===== config.mk =====
export PLATFORM = asap7
export DESIGN_NAME = if_id_buffer
export DESIGN_NICKNAME = d
export VERILOG_FILES = /design/src/rtl/if_id_buffer.sv
export SDC_FILE = /design/constraint.sdc
export NUM_CORES = 1
export LEC_CHECK = 0
export ABC_AREA = 0
export BUFFER_PORTS_ARGS = -buffer_cell BUFx3_ASAP7_75t_R
export CAP_MARGIN = 20
export CORE_UTILIZATION = 40
export CORNER = BC
export DETAILED_ROUTE_END_ITERATION = 7
export GPL_ROUTABILITY_DRIVEN = 0
export HOLD_SLACK_MARGIN = 10.0
export PLACE_DENSITY_LB_ADDON = 0.05
export SLEW_MARGIN = 0
export SYNTH_ARGS = -nofsm -noshare
export SYNTH_HDL_FRONTEND = slang
export SYNTH_SLANG_ARGS = --single-unit

===== constraint.sdc =====
# times in ps, capacitances in fF
create_clock -name clk -period 310 [get_ports clk]
set_input_delay 15.5 -clock clk [delete_from_list [all_inputs] [get_ports clk]]
set_output_delay 15.5 -clock clk [all_outputs]
set_load 2 [all_outputs]

===== src/rtl/if_id_buffer.sv =====
// IF/ID pipeline buffer: a 2-entry in-order FIFO of {IR, PC} pairs between fetch and decode.
// Optional performance counters (stall_cnt, flush_cnt) are built when IF_ID_PERF_CNT_EN is defined.
module if_id_buffer #(
    parameter int DATA_W = 32
) (
    input  logic              clk,
    input  logic              reset,
    input  logic              in_valid,
    input  logic [DATA_W-1:0] in_IR,
    input  logic [DATA_W-1:0] in_PC,
    output logic              in_ready,
    output logic              out_valid,
    output logic [DATA_W-1:0] out_IR,
    output logic [DATA_W-1:0] out_PC,
    output logic [DATA_W-1:0] out_nextPC,
    input  logic              out_ready,
    input  logic              flush
`ifdef IF_ID_PERF_CNT_EN
    ,
    output logic [31:0]       stall_cnt,
    output logic [31:0]       flush_cnt
`endif
);

    localparam logic [1:0] CNT_EMPTY = 2'd0;
    localparam logic [1:0] CNT_FULL  = 2'd2;

    logic [1:0]        count_q, count_d;
    logic              rd_ptr_q, rd_ptr_d;
    logic              wr_ptr_q, wr_ptr_d;
    logic [DATA_W-1:0] ir_q [2];
    logic [DATA_W-1:0] pc_q [2];

    logic push;
    logic pop;

    // Handshake flags come from registered occupancy only, so out_ready never reaches in_ready.
    assign in_ready  = (count_q != CNT_FULL);
    assign out_valid = (count_q != CNT_EMPTY);
    assign push      = in_valid && in_ready && !flush;
    assign pop       = out_valid && out_ready && !flush;

    // NOTE: every variable written here gets a default first, so no path can infer a latch.
    always_comb begin
        count_d  = count_q;
        rd_ptr_d = rd_ptr_q;
        wr_ptr_d = wr_ptr_q;
        if (flush) begin
            count_d  = CNT_EMPTY;
            rd_ptr_d = 1'b0;
            wr_ptr_d = 1'b0;
        end else begin
            if (push) begin
                wr_ptr_d = ~wr_ptr_q;
            end
            if (pop) begin
                rd_ptr_d = ~rd_ptr_q;
            end
            unique case ({push, pop})
                2'b10:   count_d = count_q + 2'd1;
                2'b01:   count_d = count_q - 2'd1;
                default: count_d = count_q;
            endcase
        end
    end

    // NOTE: sequential state uses non-blocking assignments so all registers sample the same edge.
    always_ff @(posedge clk or negedge reset) begin
        if (!reset) begin
            count_q  <= CNT_EMPTY;
            rd_ptr_q <= 1'b0;
            wr_ptr_q <= 1'b0;
        end else begin
            count_q  <= count_d;
            rd_ptr_q <= rd_ptr_d;
            wr_ptr_q <= wr_ptr_d;
        end
    end

    // NOTE: the two storage slots are reset too, so the head outputs are defined (never X) after reset.
    always_ff @(posedge clk or negedge reset) begin
        if (!reset) begin
            for (int i = 0; i < 2; i++) begin
                ir_q[i] <= '0;
                pc_q[i] <= '0;
            end
        end else if (push) begin
            ir_q[wr_ptr_q] <= in_IR;
            pc_q[wr_ptr_q] <= in_PC;
        end
    end

    assign out_IR     = ir_q[rd_ptr_q];
    assign out_PC     = pc_q[rd_ptr_q];
    assign out_nextPC = out_PC + DATA_W'(4);

`ifdef IF_ID_PERF_CNT_EN
    logic [31:0] stall_cnt_q, stall_cnt_d;
    logic [31:0] flush_cnt_q, flush_cnt_d;
    logic        stall_event;
    logic        flush_event;

    // A flush only counts when it actually discards something or kills an attempted push.
    assign stall_event = in_valid && !in_ready && !flush;
    assign flush_event = flush && (out_valid || in_valid);

    always_comb begin
        stall_cnt_d = stall_cnt_q;
        flush_cnt_d = flush_cnt_q;
        if (stall_event && (stall_cnt_q != 32'hFFFF_FFFF)) begin
            stall_cnt_d = stall_cnt_q + 32'd1;
        end
        if (flush_event && (flush_cnt_q != 32'hFFFF_FFFF)) begin
            flush_cnt_d = flush_cnt_q + 32'd1;
        end
    end

    always_ff @(posedge clk or negedge reset) begin
        if (!reset) begin
            stall_cnt_q <= '0;
            flush_cnt_q <= '0;
        end else begin
            stall_cnt_q <= stall_cnt_d;
            flush_cnt_q <= flush_cnt_d;
        end
    end

    assign stall_cnt = stall_cnt_q;
    assign flush_cnt = flush_cnt_q;
`endif

endmodule


**After elaboration in Yosys (flattened, before gate mapping)**

Cells that the tools add are included.

- Word-level logic and storage cells: 46
- Output and inout port bits: 98
- Bits in registers: 132
- Bits of input ports: 69

- Mux-type cells: 16
- $add $sub $neg: 3
- $lt $le $gt $ge: 3
- Bitwise gates (word level): 4
- Equal/unequal tests: 3
- Reduce and logical (&&, ||, !) cells: 10

Operators by type and width:

| cell | number |
|---|---|
| 32-bit 2-to-1 mux | 7 |
| 64-bit bitwise mux | 2 |
| 32-bit by 3-bit adder with 32-bit output (second input constant) | 1 |
| 32-bit demux with 1-bit select | 1 |
| 2-bit nonzero test | 3 |
| 1-bit logical AND | 5 |
| 2-bit >= comparator (second input constant) | 2 |
| 1-bit 2-to-1 mux | 4 |
| 1-bit NOT with 2-bit output | 2 |
| 2-bit case mux with 2 select lines | 1 |
| 3-bit nonzero test | 1 |
| 2-bit by 1-bit adder with 2-bit output (second input constant) | 1 |
| 2-bit by 1-bit equality test with 1-bit output (second input constant) | 1 |
| 2-bit equality test (second input constant) | 1 |
| 2-bit by 1-bit less-than comparator with 1-bit output (second input constant) | 1 |
| 2-bit 2-to-1 mux | 1 |
| 2-bit inequality test (second input constant) | 1 |
| 1-bit NOT | 2 |
| 2-bit by 1-bit subtractor with 2-bit output (second input constant) | 1 |
| 1-bit zero test | 1 |

**Logic depth before layout (Yosys ltp)**

- Depth after elaboration: 6
- Depth in mapped cells: 9
- Mapped depth without buffers: 6

**Least setup slack after synthesis**

Ideal clock, no wire load.

- Path kind: register to output
- From: reg rd_ptr_q
- To: out out_nextPC[0]
- Setup slack: 51.1 ps
- Data arrival time: 243.4 ps
- Stages on the path, launching flop included: 10
- Data required time: 294.5 ps
- Buffers on the path: 7
- Cell sequence: DFFASRHQNx1 -> BUFx6f -> INVx3 -> BUFx3 -> BUFx3 -> BUFx3 -> BUFx2 -> BUFx2 -> AOI21x1 -> BUFx2

- Longest elaborated chain between the ends: 5

Ends and longest elaborated chain:

| element | RTL line | RTL |
|---|---|---|
| from (decl) | 29 | `logic rd_ptr_q, rd_ptr_d;` |
| from (signal assigned) | 75 | `rd_ptr_q <= rd_ptr_d;` |
| 1-bit NOT with 2-bit output (implied by the code) | 94 | `assign out_PC = pc_q[rd_ptr_q];` |
| 32-bit 2-to-1 mux (implied by the code) (3 in a row) | 94 |  |
| named net out_PC[0] | 14 | `output logic [DATA_W-1:0] out_PC,` |
| 32-bit by 3-bit adder with 32-bit output | 95 | `assign out_nextPC = out_PC + DATA_W'(4);` |
| to (decl) | 15 | `output logic [DATA_W-1:0] out_nextPC,` |

The timed path passes the listed nets, and every way through them passes these cells. The select of a mux whose other input is x is not followed.

**Worst setup path in the final report**

- From: reg rd_ptr_q
- To: out out_nextPC[31]

- Longest elaborated chain between the ends: 5

Ends and longest elaborated chain:

| element | RTL line |
|---|---|
| 1-bit NOT with 2-bit output (implied by the code) | 94 |
| 32-bit 2-to-1 mux (implied by the code) (3 in a row) | 94 |
| 32-bit by 3-bit adder with 32-bit output | 95 |

Every way passes these cells. The select of a mux whose other input is x is not followed.

==> results by stage <==
Layout:
- Once layout is complete, the utilization of the core stands at 0.624.
- For this run, the number of standard cells in the final layout without fillers is 1502.
- Summing all flip-flop and latch instances after layout gives 50.0 sq um.
- In the final layout, the share of cells above drive strength 1 is 0.517.
- The count of inserted antenna diode cells is 0.
- The multi-input combinational cells in the finished layout cover a total of 50.2 sq um.
- The count of filler cells inserted in the layout is 1421.
- The final-stage net count is 1441.
- Relative to the synthesized area, the layout overhead comes to 53.3%.

Critical path:
- The endpoint of the worst-slack reg-to-reg timing path is ir_q[55].
- The dominant delay contributor by cell family on the critical path is buffers and inverters.
- The endpoint of the most critical setup path is out_nextPC[31].
- The slowest stage of the critical path is the DFFASRHQNx1_ASAP7_75t_R cell.
- For the worst setup path, the data required time is 295 ps.
- Walking the worst path, the cells encountered are BUFx6f -> INVx4 -> BUFx12f -> BUFx3 -> AO21x1 -> OR2x2 -> OR3x1 -> XNOR2x1 -> BUFx3.
- The most critical setup path has its startpoint at rd_ptr_q.
- The startpoint identified for the worst register-to-register timing path is count_q[1].
- The maximum fanout count along the critical path is 25.
- The most used cell along the critical path is BUFx3_ASAP7_75t_R.
- The critical path is of the reg -> out type.
- The count of cell instances traversed by the critical path is 9.
- STA classifies the critical path startpoint as a flip-flop.
- The reg-to-reg setup timing slack is 80 ps.
- On the worst path, the slowest cell contributes a delay of 45 ps.
- Together, buffers and inverters on the worst path number 5.
- At the worst endpoint, the arrival time is 319 ps.
- The worst register-to-register path has a depth of 7.
- The sort of element at the end of the critical path is an output pin.

Yosys:
- Summing every instance area after synthesis gives 105 sq um.
- The post-synthesis cell type count is 30.
- The sequential element share of the synthesized area is 0.478.
- The number of standard cells after synthesis is 724.
- Synthesis inferred 132 register bits.
- The synthesized area divided by synthesized cell count is 0.145 sq um.
- The cell taking the most area after synthesis is DFFASRHQNx1_ASAP7_75t_R.
- For this run, the number of Yosys warnings is 1.
- Of all flip-flops after synthesis, the portion carrying an async set or reset was 1.00.
- Of the post-synthesis cell area, the dominant cell type holds 0.478.
- The most common flop cell mapped by yosys is DFFASRHQNx1_ASAP7_75t_R.
- By area the synthesized netlist is led by DFFASRHQNx1_ASAP7_75t_R 48%, AO21x1_ASAP7_75t_R 12%, NOR2x1_ASAP7_75t_R 11%, AOI21x1_ASAP7_75t_R 6.3%, AND2x2_ASAP7_75t_R 5.8%.

Global route:
- The via count of the first global-routing pass was 8274.
- For this run the aggregate overflow at the end of global routing stands at 0.
- For this run, the total global-route usage over all layers was measured as 0.0929.
- The wire length of the first global-routing pass is 3.96 mm.
- Entering global routing, the biggest net connects 73 pins.

Timing:
- Clock skew on the completed layout was measured at 3.60 ps.
- In the finished design, the share of the clock period the worst path needs comes to 1.08.
- The worst max-slew margin expressed relative to the limit is 0.484.
- The number of setup violations in the final report is 17.
- Hold is met by 12.4 ps.
- In the post-route analysis, the smallest setup slack over all paths is -24.2 ps.
- The setup TNS is -195 ps.
- Setup repair after global routing could not meet its margin everywhere.
- The slew at the pin closest to its max-slew limit is 165 ps.
- The number of hold violations in the final report is 0.
- The routed design could run at a clock period as short as 334 ps.
- Based on the critical path, the design can be clocked at up to 2990 MHz.
- The count of pins over their slew limit is 0.

Worst hold path:
- The tightest min-delay check is of the in -> reg type.

Status:
- The final reports fail on setup timing.
- The run finished, with violations left.

Floorplanning:
- The width of the die is 18.2 um.
- The floorplan core area is 257 sq um.
- The number of standard-cell rows in the floorplan is 59.
- The die covers 330 sq um.
- The initial standard-cell utilization of the core is 0.407.
- The height of the die is 18.2 um.
- For this design the top-level I/O count stands at 167.

Routing:
- In the routed design, unresolved DRC markers number 0.
- The final route contains 9040 vias.
- The M4 wirelength from detailed routing is 198 um.
- The number of vias per cell is 6.02.
- The number of DRC violations after detailed-routing iteration 0 is 134.
- After detailed routing, the total wire length is 2.60 mm.
- The number of optimization iterations in the first detailed-route pass is 4.
- Detailed routing placed a total of 1.33 mm of wire on M3.
- The count of nets left with antenna violations once routing finished came out at 0.
- After detailed routing, the average wire length per cell comes to 1.73 um.
- The M2 wire length is 989 um.

Placement:
- The HPWL after detailed placement is 1.59 mm.
- In this run, placement finished with an instance count of 1107.
- Buffers placed on the I/O ports in this run total 166.

Clock network:
- The clock latency reported for the late side of the worst-skew pair is 62 ps.
- TritonCTS built the clock tree.
- In this run the clock root is driven by a BUFx4_ASAP7_75t_R.
- The total clock sinks is 132.
- The number of buffers on the longest clock path is 2.
- The clock transition at the register clock pins on the worst setup and hold paths after CTS is 14 ps.
- The H-tree depth is 4.
- The clock buffer count from CTS is 17.

Power and ir drop:
- The leakage component of the power is 87.0 nW.
- IR analysis of the VDD net gives a maximum drop of 0.00619 V.
- The total power divided by cell area is 17500 nW/um^2.
- The completed layout was analyzed and its total power is 2.81 mW.

Run:
- The tool flagged a number of max-cap violations equal to 0.
## kinds of logic (layout without fill, tap and decap cells)
logic type / Yosys count / count (layout) / synth area share
AO/OA/AOI/OAI: 231 / 231 / 0.217
XOR/XNOR: 19 / 19 / 0.0292
buffers and inverters: 70 / 599 / 0.0444
flip-flops: 132 / 132 / 0.478
other: 1 / 132 / 0.000418
AND/OR/NAND/NOR: 271 / 271 / 0.231
## worst min path at each step
stage                          from    endpoint  slack (ps)  cells past startpoint
final                      in_IR[8]    ir_q[40]          12                      6
after global routing       in_IR[8]    ir_q[40]          10                      6
after global placement        reset    pc_q[42]          25                      1
after CTS                 in_PC[29]    pc_q[29]         -35                      2
after detailed placement      reset    pc_q[42]          24                      1
after floorplan               reset  count_q[0]          -1                      0
## state kept, by name, summed over array words and instances, names as in the netlist
signal	count
ir_q	64
pc_q	64
count_q	2
rd_ptr_q	1
wr_ptr_q	1
## tightest hold or removal path: cells and delay by family
| family | cells | cell delay (ps) |
|---|---|---|
| AOI/OAI and AO/OA | 1 | 14 |
| buffers and inverters | 5 | 58 |
## placed cells by master, fill, tap and decap left out, types with 4 or more instances in the layout
master                    instances
OR2x2_ASAP7_75t_R                18
INVx1_ASAP7_75t_R                20
AOI21x1_ASAP7_75t_R              57
OR3x1_ASAP7_75t_R                23
DFFASRHQNx1_ASAP7_75t_R         132
OR4x1_ASAP7_75t_R                 8
NAND2x1_ASAP7_75t_R               4
NOR2x1_ASAP7_75t_R              134
TIEHIx1_ASAP7_75t_R             132
AND2x2_ASAP7_75t_R               69
CKINVDCx5p33_ASAP7_75t_R          4
OA21x2_ASAP7_75t_R               16
AO21x1_ASAP7_75t_R              146
XNOR2x2_ASAP7_75t_R              15
BUFx3_ASAP7_75t_R               188
INVx5_ASAP7_75t_R                 5
BUFx10_ASAP7_75t_R               17
BUFx2_ASAP7_75t_R               341
BUFx6f_ASAP7_75t_R               12
## cell type report
| class | instances | area share |
|---|---|---|
| clock inverters | 14 | 0.0153 |
| multi-input cells | 521 | 0.313 |
| well taps | 118 | 0.0214 |
| tie cells | 132 | 0.0360 |
| inverters | 21 | 0.00599 |
| clock buffers | 17 | 0.0210 |
| flip-flops and latches | 132 | 0.312 |
| repair buffers | 547 | 0.276 |
## power by group
| part | leakage, nW | switching, mW | internal [mW] |
|---|---|---|---|
| clock | 4.33 | 0.315 | 0.339 |
| sequential | 15.2 | 0.176 | 0.805 |
| combinational | 67.5 | 0.476 | 0.697 |
| total | 87.0 | 0.967 | 1.84 |
## through the flow
| stage | area (sq um) | worst slack (ps) |
|---|---|---|
| 2_1_floorplan | 110 | 51.1 |
| 3_3_place_gp | 127 | 14.2 |
| 3_5_place_dp | 127 | 11.9 |
| 4_1_cts | 152 | -19.9 |
| 5_1_grt | 161 | -32.0 |
| 6_report | 161 | -24.2 |
## cells in the mapped netlist (3+ instances only)
cell type / instances
BUFx2_ASAP7_75t_R: 44
XOR2x2_ASAP7_75t_R: 3
NAND2x1_ASAP7_75t_R: 4
AND4x1_ASAP7_75t_R: 3
INVx1_ASAP7_75t_R: 20
OR2x2_ASAP7_75t_R: 18
AND2x2_ASAP7_75t_R: 70
DFFASRHQNx1_ASAP7_75t_R: 132
OA22x2_ASAP7_75t_R: 3
OR4x1_ASAP7_75t_R: 8
OA21x2_ASAP7_75t_R: 16
BUFx3_ASAP7_75t_R: 4
XNOR2x2_ASAP7_75t_R: 15
OR3x1_ASAP7_75t_R: 24
NOR2x1_ASAP7_75t_R: 136
NOR3x1_ASAP7_75t_R: 3
OAI21x1_ASAP7_75t_R: 3
AOI21x1_ASAP7_75t_R: 57
AO21x1_ASAP7_75t_R: 148
## layer usage
metal / vias up / track usage / part of all wire
M1: 3574 / - / -
M2: 4909 / 0.208 / 0.38
M3: 447 / 0.191 / 0.51
M4: 110 / 0.0307 / 0.076
M5: 0 / 0.0246 / 0.033
M6: 0 / 0 / 0
M7: - / 0 / 0
## repair_timing
item | CTS | global route
resized for setup | 23 | 3
pin swaps | 18 | 4
setup buffers | 22 | 1
gates cloned | 1 | 0
endpoints found under the setup margin | 20 | 18
endpoints found under the hold margin | 188 | 60
hold buffers | 233 | 108
No activity file was read; power rests on OpenSTA's default activity.
